===== src/rtl/hazard_scoreboard.sv =====
// hazard_scoreboard: tracks in-flight destination registers EX..WB; produces data/control stall, ID flush and EX forwarding selects.
// Latency: stall/flush_id are combinational in the same cycle; ex_fwd_a/b are registered on the ID->EX move (valid while the consumer is in EX).
// Backpressure: stall holds PC and IF/ID and injects a bubble into slot 1; an honoured redirect squashes slots younger than the branch.
module hazard_scoreboard #(
    parameter int ADDR_W     = 5,
    parameter int DEPTH      = 3,
    parameter int LOAD_STAGE = 2,
    parameter int BR_STAGE   = 2,
    parameter int CTRL_MODE  = 0,
    parameter int CNT_W      = 16,
    parameter int SEL_W      = $clog2(DEPTH)
) (
    input  logic              CLK,
    input  logic              RST,
    input  logic              id_valid,
    input  logic [ADDR_W-1:0] id_rs,
    input  logic [ADDR_W-1:0] id_rt,
    input  logic              id_rs_used,
    input  logic              id_rt_used,
    input  logic              id_wr_en,
    input  logic [ADDR_W-1:0] id_wr_addr,
    input  logic              id_is_load,
    input  logic              id_is_ctrl,
    input  logic              redirect,
    output logic              stall,
    output logic              flush_id,
    output logic [SEL_W-1:0]  ex_fwd_a,
    output logic [SEL_W-1:0]  ex_fwd_b,
    output logic [DEPTH-1:0]  slot_valid,
    output logic [CNT_W-1:0]  stall_cnt,
    output logic [CNT_W-1:0]  flush_cnt
);

    typedef struct packed {
        logic              valid;
        logic              wr;
        logic [ADDR_W-1:0] addr;
        logic              load;
        logic              ctrl;
    } slot_t;

    // Array index k holds slot k+1 (index 0 = EX, index DEPTH-1 = WB).
    slot_t            slot_q [DEPTH];
    slot_t            slot_d [DEPTH];
    logic [SEL_W-1:0] ex_fwd_a_q, ex_fwd_a_d;
    logic [SEL_W-1:0] ex_fwd_b_q, ex_fwd_b_d;
    logic [CNT_W-1:0] stall_cnt_q, stall_cnt_d;
    logic [CNT_W-1:0] flush_cnt_q, flush_cnt_d;

    logic [SEL_W-1:0] sel_a, sel_b;
    logic             lu_a, lu_b;
    logic             ctrl_haz;
    logic             redir_hon;
    logic             issue;

    // Youngest matching writer per source: scan oldest to youngest so the youngest overwrites.
    always_comb begin
        sel_a = '0;
        sel_b = '0;
        lu_a  = 1'b0;
        lu_b  = 1'b0;
        for (int k = DEPTH - 1; k >= 0; k--) begin
            if (slot_q[k].valid && slot_q[k].wr && id_rs_used && (slot_q[k].addr == id_rs)) begin
                sel_a = (k < DEPTH - 1) ? SEL_W'(k + 1) : '0;
                lu_a  = slot_q[k].load && (k + 1 < LOAD_STAGE);
            end
            if (slot_q[k].valid && slot_q[k].wr && id_rt_used && (slot_q[k].addr == id_rt)) begin
                sel_b = (k < DEPTH - 1) ? SEL_W'(k + 1) : '0;
                lu_b  = slot_q[k].load && (k + 1 < LOAD_STAGE);
            end
        end
    end

    // Control hazard, redirect qualification and the resulting stall/flush decisions.
    always_comb begin
        ctrl_haz = 1'b0;
        if (CTRL_MODE == 0) begin
            for (int k = 0; k < BR_STAGE - 1; k++) begin
                if (slot_q[k].valid && slot_q[k].ctrl) begin
                    ctrl_haz = 1'b1;
                end
            end
        end
        redir_hon = redirect && slot_q[BR_STAGE-1].valid && slot_q[BR_STAGE-1].ctrl;
        stall     = (lu_a || lu_b || ctrl_haz) && id_valid && !redir_hon;
        flush_id  = redir_hon;
        issue     = id_valid && !stall && !redir_hon;
    end

    // Next scoreboard contents: shift one slot, squash branch-younger slots on redirect, load slot 1.
    always_comb begin
        slot_d[0] = '0;
        if (issue) begin
            slot_d[0].valid = 1'b1;
            slot_d[0].wr    = id_wr_en && (id_wr_addr != '0);
            slot_d[0].addr  = id_wr_addr;
            slot_d[0].load  = id_is_load;
            slot_d[0].ctrl  = id_is_ctrl;
        end
        for (int k = 1; k < DEPTH; k++) begin
            slot_d[k] = slot_q[k-1];
            if (redir_hon && (k - 1 < BR_STAGE - 1)) begin
                slot_d[k] = '0;
            end
        end
        ex_fwd_a_d = issue ? sel_a : '0;
        ex_fwd_b_d = issue ? sel_b : '0;
    end

    // Saturating event counters.
    always_comb begin
        stall_cnt_d = stall_cnt_q;
        flush_cnt_d = flush_cnt_q;
        if (stall && (stall_cnt_q != {CNT_W{1'b1}})) begin
            stall_cnt_d = stall_cnt_q + CNT_W'(1);
        end
        if (flush_id && (flush_cnt_q != {CNT_W{1'b1}})) begin
            flush_cnt_d = flush_cnt_q + CNT_W'(1);
        end
    end

    // State registers with asynchronous reset.
    always_ff @(posedge CLK or posedge RST) begin
        if (RST) begin
            for (int k = 0; k < DEPTH; k++) begin
                slot_q[k] <= '0;
            end
            ex_fwd_a_q  <= '0;
            ex_fwd_b_q  <= '0;
            stall_cnt_q <= '0;
            flush_cnt_q <= '0;
        end else begin
            for (int k = 0; k < DEPTH; k++) begin
                slot_q[k] <= slot_d[k];
            end
            ex_fwd_a_q  <= ex_fwd_a_d;
            ex_fwd_b_q  <= ex_fwd_b_d;
            stall_cnt_q <= stall_cnt_d;
            flush_cnt_q <= flush_cnt_d;
        end
    end

    // Output views of the registered state.
    always_comb begin
        for (int k = 0; k < DEPTH; k++) begin
            slot_valid[k] = slot_q[k].valid;
        end
        ex_fwd_a  = ex_fwd_a_q;
        ex_fwd_b  = ex_fwd_b_q;
        stall_cnt = stall_cnt_q;
        flush_cnt = flush_cnt_q;
    end

endmodule


===== config.mk =====
export PLATFORM = ihp-sg13g2
export DESIGN_NAME = hazard_scoreboard
export DESIGN_NICKNAME = d
export VERILOG_FILES = /design/src/rtl/hazard_scoreboard.sv
export SDC_FILE = /design/constraint.sdc
export NUM_CORES = 1
export LEC_CHECK = 0
export CAP_MARGIN = 15
export CORE_MARGIN = 20
export CORE_UTILIZATION = 35
export CTS_CLUSTER_SIZE = 5
export DETAILED_ROUTE_END_ITERATION = 10
export DONT_BUFFER_PORTS = 1
export PLACE_DENSITY_LB_ADDON = 0.05
export SLEW_MARGIN = 0
export SYNTH_ARGS = -nofsm -noshare
export SYNTH_HDL_FRONTEND = slang
export SYNTH_SLANG_ARGS = --single-unit

===== constraint.sdc =====
create_clock -name CLK -period 1.15 [get_ports CLK]
set_input_delay 0.0575 -clock CLK [delete_from_list [all_inputs] [get_ports CLK]]
set_output_delay 0.0575 -clock CLK [all_outputs]
set_load 0.03 [all_outputs]

==> flow_summary.json, run 1 <==
{
  "status": "complete, but fails checks",
  "violations": "setup timing",
  "p_sw_share_pct": 18.52,
  "max_stage_delay_ns": 0.21,
  "coreArea_sq_um": 12420,
  "fmax_mhz": 760.0,
  "row_count": 29,
  "port_buffers": 0,
  "clkLatencyLatePin_ns": 0.24,
  "critPathCaptureType": "flip-flop",
  "min_from": "id_rt[1]",
  "r2r-start": "slot_q[24]",
  "r2r-end": "stall_cnt[14]",
  "synth_area_sq_um": 4536,
  "synth_nets": 250,
  "root_buffer": "buf_4",
  "p_leak_uw": 0.4536,
  "final_util_pct": 44.99,
  "track_usage_pct": 5.420,
  "grt_first_pass_wirelength_mm": 14.13,
  "ys_ff_latch": 54,
  "n_antenna_cell": 0,
  "cts_tree": "done",
  "drv_fanout": 0,
  "synth_top_area_share_pct": 58.32,
  "regArea_sq_um": 2682,
  "yosysMostFrequentCell": "dfrbpq_1",
  "power_frac_seq_pct": 69.9,
  "initial_utilization_pct": 36.53,
  "clockBufferDepth": 2,
  "grt_overflow_total": 0,
  "io_pins": 65,
  "routed_via_density": 5.717,
  "peakVddDrop_mv": 7.852,
  "crit_type": "reg -> reg",
  "post-route-period-util_pct": 114.4,
  "holdPathEnd": "ex_fwd_b[1]",
  "grt_start_max_net_pins": 9,
  "die_x_microns": 153.8,
  "multiInputGateArea_sq_um": 1847,
  "cp_num_buf_inv": 1,
  "setup_violations": 30,
  "cap_violations": 0,
  "cts_made_buffers": 9,
  "powerDensity_nw_per_um2": 711.9,
  "crit_arrival_ns": 1.44,
  "worst_pin_slew_ns": 0.2203,
  "fin_skew_ns": 0.008671,
  "final_layout_size_suffix_gt1_share_pct": 19.57,
  "dieArea_sq_um": 23670,
  "avgSynthCellArea_sq_um": 20.07,
  "dieHeight_microns": 153.8,
  "hold_violations": 0,
  "cts_sinks": 54,
  "syn_to_final_growth_pct": 23.16,
  "synth_cell_types": 28,
  "antenna_found_initial": 0,
  "hp-class": "in -> reg",
  "synthTopCellsByCount": "dfrbpq_1 (54), xor2_1 (24), and2_1 (22)",
  "intPower_uw": 3240,
  "syn_inst": 226,
  "yosysWarnings": 1,
  "hpwl_mm": 7.269,
  "clk_pin_slew_ns": 0.06,
  "synth.area.top_cells": "dfrbpq_1 (58%), xor2_1 (7.7%), xnor2_1 (6.1%)",
  "finalCriticalPeriod_ns": 1.316,
  "vias": 1841,
  "cts-htree-levels": 3,
  "cp_max_fo": 4,
  "first_pass_iters": 4,
  "holdWs_ns": 0.02666,
  "whs_path_depth": 3,
  "synthFlopType": "dfrbpq_1",
  "ant_nets": 0,
  "wl_per_cell_microns": 28.34,
  "cpMaxStageDelayCell": "dfrbpq_2",
  "worst_r2r_path_depth": 7,
  "routed_wl_mm": 9.126,
  "wl_metal4_microns": 75,
  "slew_headroom_pct": 91.21,
  "yosysSeqAreaShare_pct": 58.32,
  "nWellTaps": 0,
  "p_sw_uw": 736.4,
  "cp-startpoint": "slot_q[24]",
  "drc": 0,
  "drtIter0Drc": 44,
  "clockPowerShare_pct": 19.2,
  "critical_path.top_delay_family": "simple AND/OR/NAND/NOR gates",
  "path_cells": "xor2_1 -> nor4_2 -> nand3_1 -> a21oi_2 -> buf_2 -> nand4_1 -> mux2_1",
  "required_ns": 1.27,
  "grt_pass1_vias": 1990,
  "fin_ws_ns": -0.1658,
  "startpoint_type": "flip-flop",
  "synth_area_leader_cell": "dfrbpq_1",
  "wl_metal2_mm": 5.250,
  "comb_power_share_pct": 11.0,
  "p_total_uw": 3977,
  "rsz0062_at_grt": "true",
  "nNetsFinal": 341,
  "place_congestion": 0.5243,
  "fillers": 754,
  "metal3_length_mm": 3.801,
  "report.final.slew_viol_count": 0,
  "r2r_setup_slack_ns": -0.17
}
what timing repair did:
action,4_1_cts,5_1_grt
pin swaps,9,16
hold buffers,11,0
setup buffers,4,6
hold endpoints to repair,13,0
gates resized for setup,12,16
setup endpoints to repair,31,39
power groups by stage:
stage | combinational (uW) | sequential (uW) | clock (uW)
after global placement | 395 | 2810 | 0
after floorplan | 154 | 2930 | 0
after detailed placement | 403 | 2810 | 0
after CTS | 435 | 2780 | 796
after global routing | 475 | 2790 | 881
final | 437 | 2780 | 762
worst reg2reg max path, stage by stage (launching register included):
cell	delay, ns
dfrbpq_2	0.21
xor2_1	0.11
nor4_2	0.17
nand3_1	0.16
a21oi_2	0.13
buf_2	0.13
nand4_1	0.13
mux2_1	0.16
per-stage QoR:
stage	TNS [ns]	cell area [sq um]	setup slack, ns	instances
5_1_grt	-4.712	5587	-0.2235	322
6_report	-2.265	5587	-0.1658	322
3_3_place_gp	-1.000	5022	-0.09237	287
3_5_place_dp	-1.876	5022	-0.1351	287
2_1_floorplan	-0.07088	4580	-0.05979	226
4_1_cts	-2.804	5449	-0.1843	317
final cells by class:
class | instances | area share [%]
sequential | 54 | 48.00
multi-input combinational | 160 | 33.06
timing repair buffer | 87 | 15.13
clock buffer | 14 | 2.988
inverter | 5 | 0.6171
clock inverter | 2 | 0.1949
cell usage in the layout (no fill, tap or decap), drive strengths merged, types with 3 or more instances in the layout:
| cell type | instances |
|---|---|
| buf | 90 |
| dfrbpq | 54 |
| xor2 | 24 |
| and2 | 22 |
| xnor2 | 19 |
| nand3 | 18 |
| nand2 | 17 |
| nand4 | 11 |
| dlygate4sd3 | 11 |
| nor2 | 9 |
| inv | 7 |
| nor2b | 7 |
| nor4 | 5 |
| a21oi | 5 |
| nor3 | 5 |
| and3 | 4 |
| mux2 | 4 |
| nand2b | 4 |
| and4 | 3 |
state kept, by name (all words and copies together), names as in the netlist:
register	flops
flush_cnt	16
slot_d	7
slot_valid	3
slot_q	8
stall_cnt	16
ex_fwd_b	2
ex_fwd_a	2
logic make-up after synthesis:
group	Yosys count	synth area share, %
simple gates	106	22.56
buf+inv	12	2.200
flops	54	58.32
mux	4	1.600
xor+xnor	43	13.76
compound gates	7	1.559
worst max-delay path by stage:
stage          cells after the start            end  slack [ns]
6_report                           7  stall_cnt[14]       -0.17
5_1_grt                            7  stall_cnt[14]       -0.22
4_1_cts                            7   stall_cnt[3]       -0.18
3_5_place_dp                       7  stall_cnt[14]       -0.14
3_3_place_gp                       7  stall_cnt[14]       -0.09
2_1_floorplan                      6  flush_cnt[12]       -0.06
per-layer routing:
metal   global-route usage (%)  part of all wire (%)  vias up
Metal3                   8.071                    42       15
Metal5                       0                     0        -
Metal1                       -                     -      993
Metal4                 0.09681                  0.82        0
Metal2                   14.29                    58      833
(Power assumes the default switching activity.)
==> run 2, diff against run 1 <==
clock period = 1.1 ns   (was 1.15 ns; I/O delays follow)
==> run 2 against run 1 <==
The run still ends with setup timing unresolved. Power increased by 5.3%. Via count increased by 6.1%. Non-clock buffer count increased by 19. Sequential power increased by 5%. Highest routed layer unchanged.
==> flow_summary.json, run 2 (same netlist as run 1, synthesis figures left out) <==
{
  "wl_metal4_microns": 197,
  "r2r_setup_slack_ns": -0.26,
  "port_buffers": 0,
  "powerDensity_nw_per_um2": 715.3,
  "dpl_cell_area_sq_um": 5069,
  "dieHeight_microns": 153.8,
  "fmax_mhz": 735.7,
  "min_from": "id_rs_used",
  "final_cell_mix": "buf_1 (82), dfrbpq_1 (28), dfrbpq_2 (26), xor2_1 (24), and2_1 (21)",
  "p_total_uw": 4190,
  "coreArea_sq_um": 12420,
  "r2r-start": "slot_q[24]",
  "cp_max_fo": 5,
  "cts_tree": "done",
  "metal4_usage_pct": 0,
  "cap_violations": 0,
  "top_usage_layer": "Metal2",
  "hp-class": "in -> reg",
  "required_ns": 1.22,
  "routed_wl_mm": 9.291,
  "hold_violations": 0,
  "metal3_length_mm": 4.047,
  "routed_via_density": 5.730,
  "startpoint_type": "flip-flop",
  "track_usage_pct": 5.508,
  "finalCriticalPeriod_ns": 1.359,
  "worst_pin_slew_ns": 0.2336,
  "hpwl_mm": 7.161,
  "peakVddDrop_mv": 7.633,
  "vias": 1954,
  "fillers": 733,
  "rsz0062_at_grt": "true",
  "fin_ws_ns": -0.2592,
  "drtIter0Drc": 71,
  "clockBufferDepth": 2,
  "place_congestion": 0.5304,
  "violations": "setup timing",
  "fin_skew_ns": 0.009193,
  "final_common_cell": "buf_1",
  "setup_violations": 32,
  "post-route-period-util_pct": 123.6,
  "grt_first_pass_wirelength_mm": 14.37,
  "critPathCaptureType": "flip-flop",
  "drv_fanout": 0,
  "grt_use_metal2_pct": 14.37,
  "io_pins": 65,
  "metal3_usage_pct": 8.395,
  "drc": 0,
  "slew_headroom_pct": 90.69,
  "cts-htree-levels": 3,
  "wl_metal2_mm": 5.047,
  "nNetsFinal": 360,
  "cp-startpoint": "slot_q[24]",
  "cts_made_buffers": 9,
  "syn_to_final_growth_pct": 29.12,
  "ant_nets": 0,
  "grt_start_max_net_pins": 9,
  "antenna_found_initial": 0,
  "dieArea_sq_um": 23670,
  "report.final.slew_viol_count": 0,
  "row_count": 29,
  "cts_sinks": 54,
  "die_x_microns": 153.8,
  "clkLatencyLatePin_ns": 0.24,
  "crit_arrival_ns": 1.48,
  "initial_utilization_pct": 36.53,
  "p_leak_uw": 0.4445,
  "clk_pin_slew_ns": 0.06,
  "first_pass_iters": 4,
  "finalInstanceArea_sq_um": 5857,
  "crit_type": "reg -> reg",
  "nWellTaps": 0,
  "root_buffer": "buf_4",
  "final_layout_size_suffix_gt1_share_pct": 22.58,
  "wl_per_cell_microns": 27.25,
  "n_antenna_cell": 0,
  "status": "complete, but fails checks",
  "grt_pass1_vias": 2031,
  "grt_overflow_total": 0
}
## run 2: cell types whose count changed in the layout (fill, tap and decap cells not counted), sizes merged
cell         previous run  this run
buf                    90       108
dlygate4sd3            11        12
## run 2: worst paths after layout
kind	to	cells past startpoint
max	stall_cnt[14]	7
min	ex_fwd_a[0]	3
max reg2reg	stall_cnt[14]	7
min reg2reg	slot_d[0]	1
max in group asynchronous	flush_cnt[6]	3
min in group asynchronous	stall_cnt[9]	1
## run 2: repair_timing
| item | in CTS | in global routing |
|---|---|---|
| pin swaps | 17 | 6 |
| resized for setup | 26 | 12 |
| hold buffers | 12 | 0 |
| endpoints found under the hold margin | 11 | 0 |
| endpoints found under the setup margin | 33 | 44 |
| setup buffers | 18 | 12 |
| cloned | 0 | 0 |
## run 2: report_power, final
group / total [uW] / switching [uW] / internal (uW)
Clock: 785 / 426 / 358
Sequential: 2910 / 47.5 / 2860
Combinational: 499 / 299 / 200
Total: 4190 / 772 / 3420
## run 2: metrics by stage
step / hold slack [ns] / std cells / TNS [ns] / util [%] / worst slack, ns
floorplan: 0.1415 / 226 / -0.2704 / - / -0.06987
global placement: 0.1452 / 292 / -2.770 / 40.82 / -0.1862
detailed placement: 0.1451 / 292 / -3.918 / 40.82 / -0.2500
CTS: 0.009077 / 332 / -5.515 / 45.73 / -0.2683
global route: 0.008514 / 341 / -9.683 / 47.17 / -0.3753
finish: 0.01997 / 341 / -6.074 / 47.17 / -0.2592
## run 2: area by class of cell
type | count | area [sq um] | share of cell area [%]
Multi-Input combinational cell | 160 | 1860 | 31.75
Clock inverter | 2 | 10.89 | 0.1859
Clock buffer | 14 | 166.9 | 2.850
Sequential cell | 54 | 2693 | 45.97
Inverter | 5 | 43.55 | 0.7435
Timing Repair Buffer | 106 | 1083 | 18.49
## run 2: critical path, cell delays in order, from the launching register on
cell	delay, ns
dfrbpq_2	0.21
xor2_1	0.11
nor4_2	0.18
nand3_1	0.16
a21oi_2	0.14
buf_8	0.11
nand4_1	0.16
mux2_1	0.17
## run 2: per-layer routing
layer	up-vias	share of wire, %
Metal5	-	0
Metal4	0	2.1
Metal3	41	44
Metal2	877	54
Metal1	1036	-
==> run 3, diff against run 2 <==
CORE_ASPECT_RATIO = 1.25   (was unset)
GPL_ROUTABILITY_DRIVEN = 0   (was unset)
==> run 3 against run 2 <==
The run still ends with setup timing unresolved. Sequential share of layout area up 0.57 points. Cell area down 1.4%. Largest cell class unchanged. Maximum frequency up 1.6%. Power down 0.84%. Die area up 0.24%. Global-route usage down 0.11 points. Utilization about the same. Clock power down 5.1%. First-iteration DRC count up 49%. Final cell count down 1.8%. Combinational power about the same.
==> flow_summary.json, run 3 (same netlist as run 1, synthesis figures left out) <==
{
  "final_cell_mix": "buf_1 (73), dfrbpq_1 (31), xor2_1 (24), dfrbpq_2 (23), and2_1 (21)",
  "fin_skew_ns": 0.008133,
  "nWellTaps": 0,
  "grt_first_pass_wirelength_mm": 14.00,
  "grt_overflow_total": 0,
  "fmax_mhz": 747.8,
  "wl_per_cell_microns": 26.81,
  "clockBufferDepth": 2,
  "wl_metal4_microns": 23,
  "grt_pass1_vias": 1973,
  "status": "complete, but fails checks",
  "startpoint_type": "flip-flop",
  "initial_utilization_pct": 37.03,
  "routed_via_density": 5.570,
  "regArea_sq_um": 2687,
  "drtIter0Drc": 106,
  "powerDensity_nw_per_um2": 719.6,
  "critical_path.top_delay_family": "simple AND/OR/NAND/NOR gates",
  "clkLatencyLatePin_ns": 0.23,
  "fillers": 716,
  "nNetsFinal": 356,
  "numPlacedInstances": 294,
  "track_usage_pct": 5.396,
  "worst_pin_slew_ns": 0.2294,
  "coreArea_sq_um": 12250,
  "finalNonFillerCells": 335,
  "n_antenna_cell": 0,
  "first_pass_iters": 4,
  "hold_violations": 0,
  "place_ws_ns": -0.2413,
  "post-route-period-util_pct": 121.6,
  "hpwl_mm": 7.203,
  "required_ns": 1.21,
  "cpMaxStageDelayCell": "dfrbpq_2",
  "p_leak_uw": 0.4385,
  "port_buffers": 0,
  "final_layout_size_suffix_gt1_share_pct": 22.69,
  "grt_start_max_net_pins": 9,
  "vias": 1866,
  "critPathCaptureType": "flip-flop",
  "holdWs_ns": 0.01502,
  "cap_violations": 0,
  "dieHeight_microns": 167.3,
  "io_pins": 65,
  "cts_made_buffers": 9,
  "syn_to_final_growth_pct": 27.28,
  "cp_num_buf_inv": 4,
  "dpl_cell_area_sq_um": 5108,
  "fin_ws_ns": -0.2372,
  "root_buffer": "buf_4",
  "die_x_microns": 141.8,
  "max_stage_delay_ns": 0.20,
  "path_cells": "xor2_1 -> nor4_2 -> nand3_1 -> a21oi_2 -> buf_8 -> buf_2 -> buf_2 -> buf_1 -> nand2_2 -> xnor2_1",
  "slew_headroom_pct": 90.85,
  "rsz0062_at_grt": "true",
  "crit_type": "reg -> reg",
  "drv_fanout": 0,
  "ant_nets": 0,
  "cts_sinks": 54,
  "drc": 0,
  "finalCriticalPeriod_ns": 1.337,
  "antenna_found_initial": 0,
  "cts_tree": "done",
  "finalInstanceArea_sq_um": 5773,
  "cts-htree-levels": 3,
  "routed_wl_mm": 8.983,
  "hp-class": "in -> reg",
  "report.final.slew_viol_count": 0,
  "fin_setup_tns_ns": -3.818,
  "multiInputGateArea_sq_um": 1856,
  "cp_max_fo": 5,
  "row_count": 32,
  "clk_pin_slew_ns": 0.05,
  "final_common_cell": "buf_1",
  "dieArea_sq_um": 23720,
  "crit_arrival_ns": 1.45,
  "setup_violations": 32,
  "metal3_length_mm": 3.495,
  "wl_metal2_mm": 5.464,
  "worst_path_most_repeated_cell": "buf_2",
  "peakVddDrop_mv": 17.39,
  "violations": "setup timing"
}
-- run 3: cell count changes in the layout (fill, tap and decap cells not counted) --
cell / before / now
buf_1: 82 / 73
buf_16: 2 / 0
buf_2: 8 / 10
buf_8: 7 / 9
dfrbpq_1: 28 / 31
dfrbpq_2: 26 / 23
dlygate4sd3_1: 12 / 13
nand2_1: 10 / 11
nand2_2: 7 / 6
nor2_1: 7 / 5
nor2_2: 2 / 4
nor3_1: 1 / 2
nor3_2: 4 / 3
-- run 3: report_power, final --
group | switching [uW] | internal [uW]
registers | 53.0 | 2860
clock network | 407 | 338
logic | 300 | 199
-- run 3: per-stage QoR --
stage | total power, uW | util, %
floorplan | 3231 | -
global placement | 3353 | 41.69
detailed placement | 3378 | 41.69
CTS | 4165 | 46.00
global route | 4301 | 47.13
finish | 4154 | 47.13
-- run 3: what timing repair did --
| action | in CTS | in global routing |
|---|---|---|
| hold endpoints to repair | 11 | 5 |
| gates resized for setup | 25 | 13 |
| pin swaps | 22 | 10 |
| setup buffers | 11 | 7 |
| endpoints found under the setup margin | 36 | 44 |
| hold buffers | 11 | 2 |
-- run 3: routing by layer --
metal   global-route usage [%]  part of all wire, %
Metal2                   14.71                   61
Metal5                       0                    0
Metal3                   7.645                   39
Metal4                       0                 0.26
-- run 3: final cells by class --
type | instances | share of cell area [%]
inverter | 5 | 0.7542
multi-input combinational | 160 | 32.15
clock buffer | 12 | 2.640
sequential | 54 | 46.54
clock inverter | 2 | 0.1886
timing repair buffer | 102 | 17.72
-- run 3: final timing paths --
check	startpoint	endpoint	slack [ns]	depth (start not counted)
setup / recovery	slot_q[23]	stall_cnt[0]	-0.24	10
hold / removal	id_rs[1]	ex_fwd_a[1]	0.02	3
setup reg to reg	slot_q[23]	stall_cnt[0]	-0.24	10
hold reg to reg	slot_q[18]	slot_d[0]	0.28	1
max in group asynchronous	RST	slot_q[24]	0.30	4
min in group asynchronous	RST	flush_cnt[2]	0.41	2
-- run 3: worst reg2reg max path: cells and delay by family (launching register included) --
kind                      cells  stage delay (ns)
and+or+nand+nor               3             0.37
buffers and inverters         4             0.32
DFF                           1             0.20
AOI/OAI and AO/OA             1             0.12
xor gates and xnor gates      2             0.21
